===== src/rtl/ad9866_ctrl_pkg.sv =====
// Shared types, power-up register table and frame builder for the AD9866 control port.
package ad9866_ctrl_pkg;

    typedef enum logic [2:0] {
        RST_LO, RST_WAIT, INIT_LOAD, SHIFT, GAP, IDLE, LOAD
    } ctrl_state_t;

    typedef enum logic [1:0] {
        SPI_IDLE, SPI_LOAD, SPI_SHIFT, SPI_GAP
    } spi_phase_t;

    typedef enum logic {
        GRANT_HOST, GRANT_GAIN
    } grant_t;

    typedef struct packed {
        logic [5:0] addr;
        logic [7:0] data;
    } reg_write_t;

    localparam int         INIT_LEN   = 8;
    localparam logic [5:0] ADDR_RXPGA = 6'h09;

    localparam reg_write_t INIT_TABLE [INIT_LEN] = '{
        '{6'h01, 8'h00}, '{6'h02, 8'h80}, '{6'h03, 8'h00}, '{6'h04, 8'h36},
        '{6'h05, 8'h00}, '{6'h06, 8'h00}, '{6'h07, 8'h21}, '{6'h08, 8'h4B}
    };

    // Write frame: R/W bit, address, one pad bit, data; shifted MSB first.
    function automatic logic [15:0] build_frame(input logic [5:0] addr, input logic [7:0] data);
        return {1'b0, addr, 1'b0, data};
    endfunction

endpackage


===== src/rtl/ad9866_spi_shift.sv =====
// SPI shift engine: one load cycle, 32 SCLK half-phases, then a 2*CLK_DIV gap.
module ad9866_spi_shift
    import ad9866_ctrl_pkg::*;
#(
    parameter int CLK_DIV = 4
) (
    input  logic        clk,
    input  logic        rst_n,
    input  logic        start,
    input  logic [15:0] frame,
    output logic        done,
    output logic        sen_n,
    output logic        sclk,
    output logic        sdio
);

    localparam logic [8:0] HALF_LAST = 9'(CLK_DIV - 1);
    localparam logic [8:0] GAP_LAST  = 9'(2 * CLK_DIV - 1);
    localparam logic [8:0] DONE_AT   = 9'(2 * CLK_DIV - 2);

    spi_phase_t  phase, next_phase;
    logic [8:0]  cnt;
    logic [4:0]  half;
    logic [14:0] sreg;
    logic        half_end, gap_end, accept;

    assign half_end = (cnt == HALF_LAST);
    assign gap_end  = (cnt == GAP_LAST);
    // A new frame may start in the last gap cycle so init frames run back to back.
    assign accept   = start && ((phase == SPI_IDLE) || (phase == SPI_GAP && gap_end));

    always_ff @(posedge clk) begin
        if (!rst_n) phase <= SPI_IDLE;
        else        phase <= next_phase;
    end

    always_comb begin
        next_phase = phase;
        case (phase)
            SPI_IDLE:  if (accept) next_phase = SPI_LOAD;
            SPI_LOAD:  next_phase = SPI_SHIFT;
            SPI_SHIFT: if (half_end && half == 5'd31) next_phase = SPI_GAP;
            SPI_GAP:   if (gap_end) next_phase = accept ? SPI_LOAD : SPI_IDLE;
            default:   next_phase = SPI_IDLE;
        endcase
    end

    always_ff @(posedge clk) begin
        if (!rst_n) begin
            sen_n <= 1'b1;
            sclk  <= 1'b0;
            sdio  <= 1'b0;
            done  <= 1'b0;
            cnt   <= '0;
            half  <= '0;
            sreg  <= '0;
        end else begin
            done <= 1'b0;
            if (accept) begin
                sen_n <= 1'b0;
                sdio  <= frame[15];
                sreg  <= frame[14:0];
                cnt   <= '0;
                half  <= '0;
            end else begin
                case (phase)
                    SPI_SHIFT: begin
                        if (half_end) begin
                            cnt  <= '0;
                            half <= half + 5'd1;
                            if (!half[0]) begin
                                sclk <= 1'b1;
                            end else begin
                                sclk <= 1'b0;
                                if (half == 5'd31) begin
                                    sen_n <= 1'b1;
                                    sdio  <= 1'b0;
                                end else begin
                                    sdio <= sreg[14];
                                    sreg <= {sreg[13:0], 1'b0};
                                end
                            end
                        end else begin
                            cnt <= cnt + 9'd1;
                        end
                    end
                    SPI_GAP: begin
                        cnt  <= cnt + 9'd1;
                        done <= (cnt == DONE_AT);
                    end
                    default: ;
                endcase
            end
        end
    end

endmodule


===== src/rtl/ad9866_ctrl.sv =====
// AD9866 control port sequencer: reset pulse, power-up table, then host/gain arbitration.
module ad9866_ctrl
    import ad9866_ctrl_pkg::*;
#(
    parameter int CLK_DIV    = 4,
    parameter int RST_CYCLES = 64
) (
    input  logic       ad9866spiclk,
    input  logic       rst_n,
    input  logic       host_req,
    input  logic [5:0] host_addr,
    input  logic [7:0] host_data,
    output logic       host_ack,
    input  logic       gain_req,
    input  logic [5:0] gain_val,
    output logic       gain_ack,
    output logic       init_done,
    output logic       busy,
    output logic       ad9866_rst_n,
    output logic       ad9866_sen_n,
    output logic       ad9866_sclk,
    output logic       ad9866_sdio
);

    localparam int RCW   = $clog2(RST_CYCLES + 1);
    localparam int IDX_W = $clog2(INIT_LEN);
    localparam logic [RCW-1:0]   RST_LAST  = RCW'(RST_CYCLES - 1);
    localparam logic [IDX_W-1:0] INIT_LAST = IDX_W'(INIT_LEN - 1);

    ctrl_state_t      state, next_state;
    grant_t           last_grant;
    logic [RCW-1:0]   rst_cnt;
    logic [IDX_W-1:0] init_idx, init_next;
    logic [15:0]      frame;
    logic             start, done, grant_host, grant_gain, finish_init;
    logic             busy_d, rst_pin_d;

    assign init_next = init_idx + IDX_W'(1);

    ad9866_spi_shift #(.CLK_DIV(CLK_DIV)) u_shift (
        .clk   (ad9866spiclk),
        .rst_n (rst_n),
        .start (start),
        .frame (frame),
        .done  (done),
        .sen_n (ad9866_sen_n),
        .sclk  (ad9866_sclk),
        .sdio  (ad9866_sdio)
    );

    always_ff @(posedge ad9866spiclk) begin
        if (!rst_n) begin
            state        <= RST_LO;
            rst_cnt      <= '0;
            init_idx     <= '0;
            last_grant   <= GRANT_HOST;
            init_done    <= 1'b0;
            host_ack     <= 1'b0;
            gain_ack     <= 1'b0;
            busy         <= 1'b1;
            ad9866_rst_n <= 1'b0;
        end else begin
            // NOTE: sequential state is updated with non-blocking assignments only.
            state   <= next_state;
            rst_cnt <= (next_state == state && (state == RST_LO || state == RST_WAIT))
                       ? rst_cnt + RCW'(1) : '0;
            if (state == GAP && next_state == INIT_LOAD) init_idx <= init_next;
            if (grant_gain)      last_grant <= GRANT_GAIN;
            else if (grant_host) last_grant <= GRANT_HOST;
            if (finish_init) init_done <= 1'b1;
            host_ack     <= grant_host;
            gain_ack     <= grant_gain;
            busy         <= busy_d;
            ad9866_rst_n <= rst_pin_d;
        end
    end

    always_comb begin
        // NOTE: every combinational output gets a default first so no latch is inferred.
        next_state  = state;
        start       = 1'b0;
        frame       = '0;
        grant_host  = 1'b0;
        grant_gain  = 1'b0;
        finish_init = 1'b0;
        case (state)
            RST_LO:  if (rst_cnt == RST_LAST) next_state = RST_WAIT;
            RST_WAIT: if (rst_cnt == RST_LAST) begin
                next_state = INIT_LOAD;
                start      = 1'b1;
                frame      = build_frame(INIT_TABLE[0].addr, INIT_TABLE[0].data);
            end
            INIT_LOAD, LOAD: next_state = SHIFT;
            // The engine raises sen_n as its gap begins.
            SHIFT:   if (ad9866_sen_n) next_state = GAP;
            GAP: if (done) begin
                if (init_done || init_idx == INIT_LAST) begin
                    next_state  = IDLE;
                    finish_init = !init_done;
                end else begin
                    next_state = INIT_LOAD;
                    start      = 1'b1;
                    frame      = build_frame(INIT_TABLE[init_next].addr, INIT_TABLE[init_next].data);
                end
            end
            IDLE: begin
                grant_gain = gain_req && (!host_req || last_grant == GRANT_HOST);
                grant_host = host_req && !grant_gain;
                if (grant_gain) begin
                    next_state = LOAD;
                    start      = 1'b1;
                    frame      = build_frame(ADDR_RXPGA, {2'b01, gain_val});
                end else if (grant_host) begin
                    next_state = LOAD;
                    start      = 1'b1;
                    frame      = build_frame(host_addr, host_data);
                end
            end
            default: next_state = RST_LO;
        endcase
    end

    always_comb begin
        busy_d    = (next_state != IDLE);
        rst_pin_d = (next_state != RST_LO);
    end

endmodule


===== config.mk =====
export PLATFORM = ihp-sg13g2
export DESIGN_NAME = ad9866_ctrl
export DESIGN_NICKNAME = d
export VERILOG_FILES = /design/src/rtl/ad9866_ctrl_pkg.sv /design/src/rtl/ad9866_spi_shift.sv /design/src/rtl/ad9866_ctrl.sv
export SDC_FILE = /design/constraint.sdc
export NUM_CORES = 1
export LEC_CHECK = 0
export BUFFER_PORTS_ARGS = -buffer_cell sg13g2_buf_4
export CORE_ASPECT_RATIO = 1.2
export CORE_UTILIZATION = 45
export CTS_CLUSTER_SIZE = 8
export DETAILED_ROUTE_END_ITERATION = 6
export GPL_TIMING_DRIVEN = 0
export PLACE_DENSITY = 0.69
export RECOVER_POWER = 50
export SYNTH_ARGS = -nofsm -noshare
export SYNTH_HDL_FRONTEND = slang
export SYNTH_SLANG_ARGS = --single-unit

===== constraint.sdc =====
create_clock -name ad9866spiclk -period 1.4 [get_ports ad9866spiclk]
set_clock_uncertainty 0.15 [all_clocks]
set_input_delay 0.07 -clock ad9866spiclk [delete_from_list [all_inputs] [get_ports ad9866spiclk]]
set_output_delay 0.07 -clock ad9866spiclk [all_outputs]
set_load 0.02 [all_outputs]

== After elaboration in Yosys (flattened, before gate mapping) ==
Memories as Yosys holds them, arrays and structs flattened.
Index checks and enable logic that the tools add are counted.
Operators by class
  add/sub/neg operators: 4
  $lt $le $gt $ge: 1
  equality and inequality tests: 22
  muxes and demuxes: 52
  bitwise operators: 5
  reductions and logical operators: 33
Operators by type and width (number)
  15-bit 2-to-1 mux: 9
  15-bit one-hot mux with 3 select lines: 1
  14-bit 2-to-1 mux: 2
  1-bit 2-to-1 mux: 24
  3-bit 2-to-1 mux: 7
  9-bit by 3-bit equality test with 1-bit output, second input constant: 2
  3-bit one-hot mux with 6 select lines: 1
  9-bit one-hot mux with 2 select lines: 1
  3-bit equality test, second input constant: 4
  2-bit nonzero test: 6
  10-bit 2-to-1 mux: 1
  9-bit by 1-bit adder with 9-bit output, second input constant: 1
  3-bit by 2-bit equality test with 1-bit output, second input constant: 3
  9-bit by 2-bit equality test with 1-bit output, second input constant: 1
  9-bit 2-to-1 mux: 1
  3-bit AND reduction: 3
  2-bit by 1-bit inequality test with 1-bit output, second input constant: 4
  2-bit one-hot mux with 4 select lines: 1
  4-bit AND reduction: 2
  7-bit by 1-bit adder with 7-bit output, second input constant: 1
  7-bit by 6-bit equality test with 1-bit output, second input constant: 1
  1-bit logical AND: 7
  2-bit 2-to-1 mux: 3
  5-bit by 1-bit adder with 5-bit output, second input constant: 1
  19 further kinds: 30
Storage, ports and cells
  bits in registers: 54
  bits in read-only memories: 112
  input bits: 24
  output and inout bits: 8
  word-level logic and storage cells: 135
  memories: 1
Memory list
  (no name shown): words 8, bits a word 14, rd ports 1, clocked after Yosys merged registers in 0, write ports 0, RTL line ad9866_ctrl.sv:103  | frame = build_frame(INIT_TABLE[init_next].addr, INIT_TABLE[init_next].data);

== Logic depth before layout (Yosys ltp) ==
Gate-level depths: netlist (run 1).
  word-level depth: 12
  depth in mapped cells: 8
  gate-level depth less buffers: 5

== Hierarchy ==
From an unflattened synthesis (run 1), not the netlist that was laid out.
Unflattened totals
  cells, all modules: 321
  area total of the unflattened synthesis: 5384.2 µm²
Modules (own cells, without submodules)
  ad9866_spi_shift: instances 1, cells each 171, area each 3180.1 µm²
  ad9866_ctrl: instances 1, cells each 150, area each 2204.2 µm²

== Least setup slack after synthesis (run 1) ==
No wires, ideal clock.
  path type: register to register
  start point: reg u_shift.cnt[1]
  end point: reg u_shift.sreg[13]
  setup time: 139 ps
  arrival: 1156 ps
  data required time: 1111 ps
  path slack: -45 ps
  stages on the path, launching flop included: 9
  buffers on the path: 3
  path through: dfrbpq_1 -> nor2b_1 -> nand4_1 -> buf_1 -> or3_1 -> buf_4 -> buf_4 -> mux2_1 -> a221oi_1
On the way
  longest elaborated chain between the ends: 6
Ends and longest elaborated chain
  start: declaration: RTL line ad9866_spi_shift.sv:22  | logic [8:0] cnt;
  start signal: assignment: RTL line ad9866_spi_shift.sv:84  | cnt <= cnt + 9'd1;
  start signal: assignment: RTL line ad9866_spi_shift.sv:88  | cnt <= cnt + 9'd1;
  9-bit by 3-bit equality test with 1-bit output: RTL line ad9866_spi_shift.sv:28  | assign gap_end = (cnt == GAP_LAST);
  1-bit logical AND: RTL line ad9866_spi_shift.sv:30  | assign accept = start && ((phase == SPI_IDLE) || (phase == SPI_GAP && gap_end));
  1-bit logical OR: RTL line ad9866_spi_shift.sv:30
  1-bit logical AND: RTL line ad9866_spi_shift.sv:30
  2-bit by 1-bit inequality test with 1-bit output (no source line) / 2-bit nonzero test (equally long branches)
  4-bit AND reduction (no source line)
  end signal: assignment: RTL line ad9866_spi_shift.sv:62  | sreg <= frame[14:0];
  end signal: assignment: RTL line ad9866_spi_shift.sv:80  | sreg <= {sreg[13:0], 1'b0};
  end: declaration: RTL line ad9866_spi_shift.sv:24  | logic [14:0] sreg;
Several ways; a longest one is shown, not always the timed one.
A chain may end at the register's enable or synchronous reset.

== Final worst setup path (run 1) ==
  start point: reg u_shift.cnt[7]
  end point: reg u_shift.sreg[11]
Same word-level chain as after synthesis.

==> results of run 1 <==
-- cells in the mapped netlist, drive strengths merged, types with 4 or more instances --
cell,count,share of area
nand3b,4,0.0094
nand2,20,0.028
and3,7,0.016
inv,26,0.026
xnor2,9,0.024
a221oi,21,0.056
a22oi,6,0.012
mux2,12,0.040
xor2,9,0.024
o21ai,10,0.017
nor4,9,0.020
nor3,13,0.023
nand3,6,0.010
and2,10,0.017
nand4,6,0.012
dfrbpq,54,0.49
nor2,35,0.047
and4,5,0.013
or2,5,0.0084
a21oi,20,0.034
buf,19,0.036
nand2b,9,0.015
-- worst register-to-register path, stage delays in order, from the launching register on --
cell and delay (ps):
dfrbpq_2 200, nor4_2 180, buf_2 120, nand2_2 70
or3_1 180, buf_8 90, buf_16 70, buf_16 70
mux2_1 130, a221oi_1 150
-- metrics by stage --
stage / utilization / setup WS [ps] / area, um^2
after floorplan: - / 4.83 / 5800
final: 0.674 / -143 / 7850
after global routing: 0.674 / -227 / 7850
after global placement: 0.536 / -224 / 6240
after detailed placement: 0.545 / -459 / 6340
after CTS: 0.653 / -123 / 7600
-- cells by family (layout without fill, tap and decap cells) --
family / count (synthesis) / after routing / share of synthesized area
AO/OA/AOI/OAI: 58 / 58 / 0.121
XOR/XNOR: 18 / 18 / 0.0484
buffers and inverters: 45 / 199 / 0.0625
flip-flops: 54 / 54 / 0.490
multiplexers: 12 / 12 / 0.0404
other: 1 / 54 / 0.00135
AND/OR/NAND/NOR: 136 / 136 / 0.236
-- cell type report --
cell class / instances / area (um^2) / share of cell area
buffer: 15 / 223 / 0.0284
clock buffer: 14 / 167 / 0.0213
clock inverter: 2 / 10.9 / 0.00139
inverter: 26 / 142 / 0.0180
multi-input combinational: 224 / 2610 / 0.333
sequential: 54 / 2670 / 0.341
tie: 54 / 392 / 0.0500
timing repair buffer: 142 / 1630 / 0.208
-- state kept, by name, indices dropped and copies added, names as in the netlist --
register	flops
init_idx	3
u_shift.half	5
u_shift.cnt	9
last_grant	1
u_shift.done	1
u_shift.sclk	1
u_shift.sdio	1
u_shift.sreg	15
host_ack	1
u_shift.sen_n	1
init_done	1
ad9866_rst_n	1
busy	1
rst_cnt	7
state	3
gain_ack	1
u_shift.phase	2
-- final timing paths --
path                   start          endpoint  slack (ps)  depth (start not counted)
max reg2reg   u_shift.cnt[7]  u_shift.sreg[11]        -140                          9
min reg2reg  u_shift.sreg[8]   u_shift.sreg[8]         150                          2
max           u_shift.cnt[7]  u_shift.sreg[11]        -140                          9
min             host_data[5]   u_shift.sreg[5]        -0.8                          4
-- power groups by stage --
stage	Clock (uW)	Combinational [uW]	Sequential [uW]
finish	637	127	2080
global route	715	137	2080
CTS	650	122	2080
detailed placement	0	83.2	2110
global placement	0	80.6	2110
floorplan	0	37.5	2110
-- timing repair --
| action | in CTS | in global routing |
|---|---|---|
| pin swaps | 34 | 25 |
| hold buffers | 10 | 0 |
| resized for setup | 73 | 37 |
| setup endpoints to repair | 38 | 48 |
| endpoints found under the hold margin | 14 | 0 |
| gates cloned | 0 | 0 |
| setup buffers | 72 | 26 |
-- per-layer routing --
| layer | up-vias | share of wire |
|---|---|---|
| Metal5 | - | 0 |
| Metal4 | 0 | 0.074 |
| Metal3 | 116 | 0.38 |
| Metal2 | 1329 | 0.54 |
| Metal1 | 1547 | - |
==> flow_summary_export.csv, run 1 <==
group,metric,value,unit
detailed_routing,drt-wirelength-per-cell,22.5,um
worst_setup_path,arrival,1490,ps
floorplan,rows,31,
cts,clk_pin_slew,50,ps
global_route,top_usage_layer,"Metal2",
cells_and_area,n_fill_cell,545,
worst_setup_path,path_common_cell,"buf_16",
worst_setup_path,cp_top_family,"simple AND/OR/NAND/NOR gates",
synth,netlist_area,5400,um^2
worst_setup_path,critPathMaxFanout,8,
timing,timing_hold_violations_final,1,
global_route,metal2_usage,0.224,
detailed_routing,routed_wl,11900,um
synth,ys_ff_latch,54,
hold_path,hold_class,"input port to flip-flop",
pwr,switching_share,0.146,
worst_setup_path,required,1350,ps
detailed_routing,drtIter0Drc,280,
timing,fin_hold_ws,-0.762,ps
floorplan,die_h,155,um
timing,fmax,648,MHz
global_route,metal4_usage,0.00443,
global_route,antenna_found_initial,0,
outcome,violations,"hold timing, setup timing",
cts,clock_sinks,54,
timing,slew_viol_final,0,
worst_setup_path,cp_slowest_cell,"dfrbpq_2",
cells_and_area,nets,550,
placed_design,placedCellCount,422,
timing,min_period,1540,ps
worst_setup_path,worstPathCellList,"nor4_2 > buf_2 > nand2_2 > or3_1 > buf_8 > buf_16 > buf_16 > mux2_1 > a221oi_1",
cts,cts_root_buf,"buf_4",
timing,rsz0062_at_grt,"true",
detailed_routing,vias_per_cell,5.63,
global_route,grt_pass1_vias,3045,
pwr,power_switching,416,uW
pwr,total_power,2840,uW
pwr,p_per_area,363,nW/um^2
floorplan,taps,0,
timing,layout_setup_ws,-143,ps
synth,seq_area_frac_synth,0.490,
global_route,grt-ovfl-total,0,
cts,cts-buffers-inserted,9,
synth,synth_flop_cell,"dfrbpq_1",
detailed_routing,drt_drc_violations_left,0,
detailed_routing,wl_metal3,4590,um
floorplan,die_x,135,um
worst_setup_path,worst-setup-path-type,"flip-flop to flip-flop",
worst_setup_path,critPathBufInv,4,
global_route,grt_util_all_layers,0.0814,
detailed_routing,dr_total_vias,2992,
global_route,grt_max_degree,9,
placed_design,io_buffers,30,
detailed_routing,metal4_length,879,um
worst_setup_path,crit_path_max_incr_delay,200,ps
outcome,status,"finished, violations left",
global_route,grt_pass1_wl,19200,um
timing,fin_crit_sh,1.10,
synth,ys_types,33,
cells_and_area,final_common_cell,"buf_1",
cts,cts_max_level,3,
pwr,comb_power_share,0.044,
cts,clock_path_buffers,2,
timing,worst_slew_pin_slew,260,ps
cts,cts_tree,"done",
worst_setup_path,cp-end-kind,"flip-flop",
placed_design,dp.final_hpwl,7730,um
global_route,grtUsagemetal3,0.110,
job,cap_violations,0,
pwr,internal_power,2430,uW
timing,setup_tns,-2600,ps
placed_design,place_congestion,0.445,
cells_and_area,drive_above_1_share,0.235,
pwr,seqPwrFrac,0.731,
cts,insertion_delay,250,ps
synth,postSynthAreaPerCell,16.7,um^2
detailed_routing,drtPass1Iterations,4,
floorplan,core_region_area,11600,um^2
cells_and_area,layout_common_cells,"buf_1, tiehi, dfrbpq_1",
pwr,p_clk_frac,0.224,
synth,synth_warnings,1,
cells_and_area,syn_to_final_growth,45.4,%
timing,slew_headroom,0.896,
floorplan,start_util,0.463,
detailed_routing,ant_nets,0,
pwr,total_leakage_power,0.295,uW
worst_setup_path,start_kind,"flip-flop",
pwr,ir_drop,2.95,mV
timing,drv_fanout,0,
synth,syn_inst,324,
cells_and_area,final_cells,531,
floorplan,io_pins,32,
floorplan,die_area,20900,um^2
timing,setup_viol,34,
detailed_routing,metal2_length,6470,um
cells_and_area,diodes,0,
No activity file was read; power rests on OpenSTA's default activity.
==> run 2: changes to the inputs <==
Settings changed: PLACE_DENSITY 0.69 to default, PLACE_DENSITY_LB_ADDON from default to 0.2, REMOVE_ABC_BUFFERS from default to 1.
==> flow_summary_export.csv, run 2 (synthesized netlist as in run 1, its figures left out) <==
group,metric,value,unit
job,cap_violations,0,
worst_setup_path,worst-setup-path-type,"flip-flop to flip-flop",
cells_and_area,diodes,0,
floorplan,die_area,20900,um^2
worst_setup_path,required,1360,ps
placed_design,post-place-ws,-827,ps
pwr,ir_drop,4.10,mV
detailed_routing,routed_wl,12400,um
timing,fin_crit_sh,1.10,
outcome,status,"finished, violations left",
worst_setup_path,r2r_cells,11,
cells_and_area,final_common_cell,"buf_1",
global_route,grt_pass1_vias,2905,
cts,cts_root_buf,"buf_4",
cts,clock_path_buffers,2,
timing,setup_viol,34,
floorplan,die_h,155,um
cells_and_area,syn_to_final_growth,44.6,%
detailed_routing,drtIter0Drc,286,
global_route,grt_max_degree,9,
cells_and_area,largest_reg_flops,15,
floorplan,taps,0,
floorplan,core_region_area,11600,um^2
global_route,grt_util_all_layers,0.0801,
cts,cts_max_level,3,
worst_setup_path,arrival,1500,ps
timing,setup_tns,-2240,ps
cts,clock_sinks,54,
timing,drv_fanout,0,
timing,layout_setup_ws,-143,ps
detailed_routing,drt-wirelength-per-cell,23.4,um
placed_design,io_buffers,31,
worst_setup_path,start_kind,"flip-flop",
hold_path,hold_class,"input port to flip-flop",
global_route,grt_pass1_wl,18900,um
detailed_routing,ant_nets,0,
pwr,total_leakage_power,0.298,uW
detailed_routing,drtPass1Iterations,4,
floorplan,die_x,135,um
detailed_routing,dr_total_vias,3045,
cells_and_area,nets,553,
worst_setup_path,r2r_slack,-140,ps
timing,slew_headroom,0.917,
timing,min_period,1540,ps
cells_and_area,reg_top3,"u_shift.sreg x15, u_shift.cnt x9, rst_cnt x7",
timing,worst_slew_pin_slew,209,ps
placed_design,place_congestion,0.436,
cells_and_area,post-route-util,0.670,
placed_design,dp.final_hpwl,7610,um
pwr,p_per_area,357,nW/um^2
timing,slew_viol_final,0,
detailed_routing,drt_drc_violations_left,0,
cts,cts-buffers-inserted,9,
global_route,grt-ovfl-total,0,
cells_and_area,layout_common_cells,"buf_1, tiehi, dfrbpq_1",
cells_and_area,n_fill_cell,546,
cells_and_area,final_cells,529,
hold_path,whs_path_depth,4,
timing,timing_hold_violations_final,0,
timing,rsz0062_at_grt,"true",
worst_setup_path,cp-end-kind,"flip-flop",
cells_and_area,drive_above_1_share,0.225,
floorplan,rows,31,
global_route,antenna_found_initial,0,
cts,cts_tree,"done",
outcome,violations,"setup timing",
cts,clk_pin_slew,50,ps
floorplan,start_util,0.463,
cells_and_area,top_register,"u_shift.sreg",
timing,fmax,648,MHz
detailed_routing,vias_per_cell,5.76,
floorplan,io_pins,32,
worst_setup_path,critPathMaxFanout,6,
placed_design,placedCellCount,412,
cts,insertion_delay,230,ps
timing,fin_hold_ws,19.2,ps
[run 2: changes by cell type in the layout (fill, tap and decap cells not counted), sizes merged]
cell | previous run | this run
buf | 161 | 154
dlygate4sd3 | 10 | 15
[run 2: routing by layer]
metal	global-route usage	up-vias	wire length [um]
Metal1	-	1544	-
Metal3	0.105	161	4390
Metal5	0	-	0
Metal2	0.225	1340	6820
Metal4	0.00421	0	1170
[run 2: timing repair]
action | CTS | global route
hold buffers | 15 | 0
endpoints found under the hold margin | 18 | 0
gates resized for setup | 81 | 32
setup buffers | 77 | 37
pin swaps | 37 | 26
setup endpoints to repair | 37 | 42
gates cloned | 0 | 0
[run 2: critical path, cell delays in order (launching register included)]
cell and delay [ps]:
dfrbpq_2 210, buf_8 80, nand3b_1 90, or2_1 130, nand4_1 140, buf_4 120, buf_1 90, buf_8 80
buf_8 70, buf_8 80, nor3_2 130, a21oi_2 80
[run 2: report_power, final]
part,internal (uW),total (uW),switching (uW)
Clock,242,565,323
Combinational,75.5,133,57.7
Sequential,2080,2080,3.58
Total,2400,2780,384
[run 2: through the flow]
| stage | cell area (um^2) | total power [uW] |
|---|---|---|
| 2_1_floorplan | 5580 | 2140 |
| 3_3_place_gp | 6030 | 2190 |
| 3_5_place_dp | 6200 | 2190 |
| 4_1_cts | 7550 | 2800 |
| 5_1_grt | 7800 | 2870 |
| 6_report | 7800 | 2780 |
[run 2: final timing paths]
check	start	endpoint
worst min register to register	u_shift.sreg[8]	u_shift.sreg[8]
worst max-delay path	state[1]	ad9866_rst_n
worst max register to register	state[1]	ad9866_rst_n
worst min-delay path	rst_n	u_shift.sreg[10]
[run 2: final cells by class]
class,count,area (um^2),area share
Multi-Input combinational cell,224,2570,0.330
Tie cell,54,392,0.0502
Clock buffer,9,131,0.0167
Timing Repair Buffer,160,1880,0.241
Sequential cell,54,2670,0.343
Clock inverter,2,10.9,0.00140
Inverter,26,142,0.0181
==> run 3: changes to the inputs <==
Settings changed: CELL_PAD_IN_SITES_DETAIL_PLACEMENT from default to 0, CELL_PAD_IN_SITES_GLOBAL_PLACEMENT from default to 2, CORE_UTILIZATION 45 to 36, TNS_END_PERCENT from default to 20.
==> flow_summary_export.csv, run 3 (synthesized netlist as in run 1, its figures left out) <==
group,metric,value,unit
outcome,status,"finished, violations left",
outcome,violations,"setup timing",
floorplan,die_h,169,um
timing,slew_viol_final,0,
detailed_routing,drt-wirelength-per-cell,23.4,um
detailed_routing,routed_wl,11800,um
cells_and_area,nets,529,
cells_and_area,final_common_cell,"buf_1",
worst_setup_path,crit_path_max_incr_delay,210,ps
floorplan,rows,35,
placed_design,dp.final_hpwl,8080,um
global_route,grt_pass1_vias,2967,
timing,drv_fanout,0,
detailed_routing,vias_per_cell,5.49,
worst_setup_path,worst-setup-path-type,"flip-flop to flip-flop",
worst_setup_path,cp_slowest_cell,"nor4_2",
job,cap_violations,0,
cells_and_area,diodes,0,
worst_setup_path,required,1340,ps
timing,setup_tns,-1470,ps
detailed_routing,drt_drc_violations_left,0,
cells_and_area,syn_to_final_growth,39.0,%
timing,layout_setup_ws,-108,ps
detailed_routing,drtIter0Drc,143,
worst_setup_path,critPathMaxFanout,8,
detailed_routing,drtPass1Iterations,4,
timing,fin_hold_ws,21.3,ps
global_route,grt_max_degree,9,
cells_and_area,top_register,"u_shift.sreg",
cells_and_area,final_cells,505,
pwr,total_leakage_power,0.486,uW
placed_design,place_congestion,0.443,
detailed_routing,dr_total_vias,2774,
cells_and_area,drive_above_1_share,0.204,
placed_design,placedCellCount,413,
cts,cts-buffers-inserted,9,
worst_setup_path,worstPathCellList,"nor4_2 > nand2_2 > buf_8 > or3_2 > buf_8 > mux2_1 > a221oi_1",
cts,cts_tree,"done",
pwr,ir_drop,5.08,mV
timing,slew_headroom,0.870,
cts,cts_max_level,3,
detailed_routing,ant_nets,0,
floorplan,die_x,147,um
cts,clk_pin_slew,60,ps
timing,rsz0062_at_grt,"true",
floorplan,taps,0,
floorplan,start_util,0.366,
cts,insertion_delay,240,ps
cells_and_area,reg_top3,"u_shift.sreg x15, u_shift.cnt x9, rst_cnt x7",
cts,cts_root_buf,"buf_4",
pwr,p_per_area,373,nW/um^2
cells_and_area,multiInputGateArea,2520,um^2
timing,fin_crit_sh,1.08,
global_route,grt-ovfl-total,0,
timing,setup_viol,28,
placed_design,io_buffers,31,
worst_setup_path,start_kind,"flip-flop",
cells_and_area,layout_common_cells,"buf_1, tiehi, buf_4",
cts,clock_path_buffers,2,
timing,worst_slew_pin_slew,327,ps
cells_and_area,final_cell_area,7500,um^2
cells_and_area,ff_latch_area,2670,um^2
placed_design,post-place-ws,-704,ps
timing,fmax,663,MHz
global_route,antenna_found_initial,0,
floorplan,io_pins,32,
cells_and_area,n_fill_cell,891,
hold_path,hold_class,"input port to flip-flop",
floorplan,die_area,24800,um^2
global_route,grt_util_all_layers,0.0684,
global_route,grt_pass1_wl,19100,um
worst_setup_path,path_common_cell,"buf_8",
worst_setup_path,cp-end-kind,"flip-flop",
cts,clock_sinks,54,
timing,min_period,1510,ps
cells_and_area,largest_reg_flops,15,
placed_design,dpl_cell_area,6210,um^2
timing,timing_hold_violations_final,0,
worst_setup_path,arrival,1450,ps
floorplan,core_region_area,14700,um^2
[run 3: cell count changes in the layout (fill, tap and decap cells not counted), sizes merged]
| cell | previous run | this run |
|---|---|---|
| dlygate4sd3 | 15 | 16 |
| buf | 154 | 129 |
[run 3: cell type report]
| cell class | instances | share of cell area |
|---|---|---|
| Sequential cell | 54 | 0.357 |
| Multi-Input combinational cell | 224 | 0.336 |
| Clock inverter | 2 | 0.00145 |
| Clock buffer | 9 | 0.0174 |
| Timing Repair Buffer | 136 | 0.217 |
| Tie cell | 54 | 0.0522 |
| Inverter | 26 | 0.0189 |
[run 3: final timing paths]
| kind | start | endpoint | slack [ps] | cells after the start |
|---|---|---|---|---|
| worst min-delay path | host_data[1] | u_shift.sreg[1] | 20 | 4 |
| worst max-delay path | u_shift.cnt[4] | u_shift.sreg[2] | -110 | 7 |
| worst max register to register | u_shift.cnt[4] | u_shift.sreg[2] | -110 | 7 |
| worst min register to register | u_shift.sreg[8] | u_shift.sreg[8] | 150 | 2 |
[run 3: routing by layer]
| metal | wire (um) | vias up | GRT usage |
|---|---|---|---|
| Metal1 | - | 1501 | - |
| Metal2 | 6900 | 1226 | 0.191 |
| Metal3 | 4640 | 47 | 0.0946 |
| Metal4 | 284 | 0 | 0 |
| Metal5 | 0 | - | 0 |
[run 3: worst max-delay path: cells and delay by family, from the launching register on]
kind / cells / cell delay [ps]
compound gates: 1 / 160
buf+inv: 2 / 190
flops: 1 / 200
mux: 1 / 130
simple gates: 3 / 520
[run 3: through the flow]
stage               utilization  total power, uW
floorplan                     -             2140
global placement          0.410             2190
detailed placement        0.421             2190
CTS                       0.502             2830
global route              0.509             2910
finish                    0.509             2800
[run 3: what timing repair did]
item	in CTS	in global routing
resized for setup	78	15
setup buffers	56	10
endpoints found under the hold margin	18	0
pin swaps	34	23
setup endpoints to repair	40	38
hold buffers	16	0
[run 3: report_power, final]
| part | switching, uW | internal [uW] |
|---|---|---|
| registers | 2.11 | 2080 |
| logic | 57.1 | 74.8 |
| clock network | 341 | 242 |
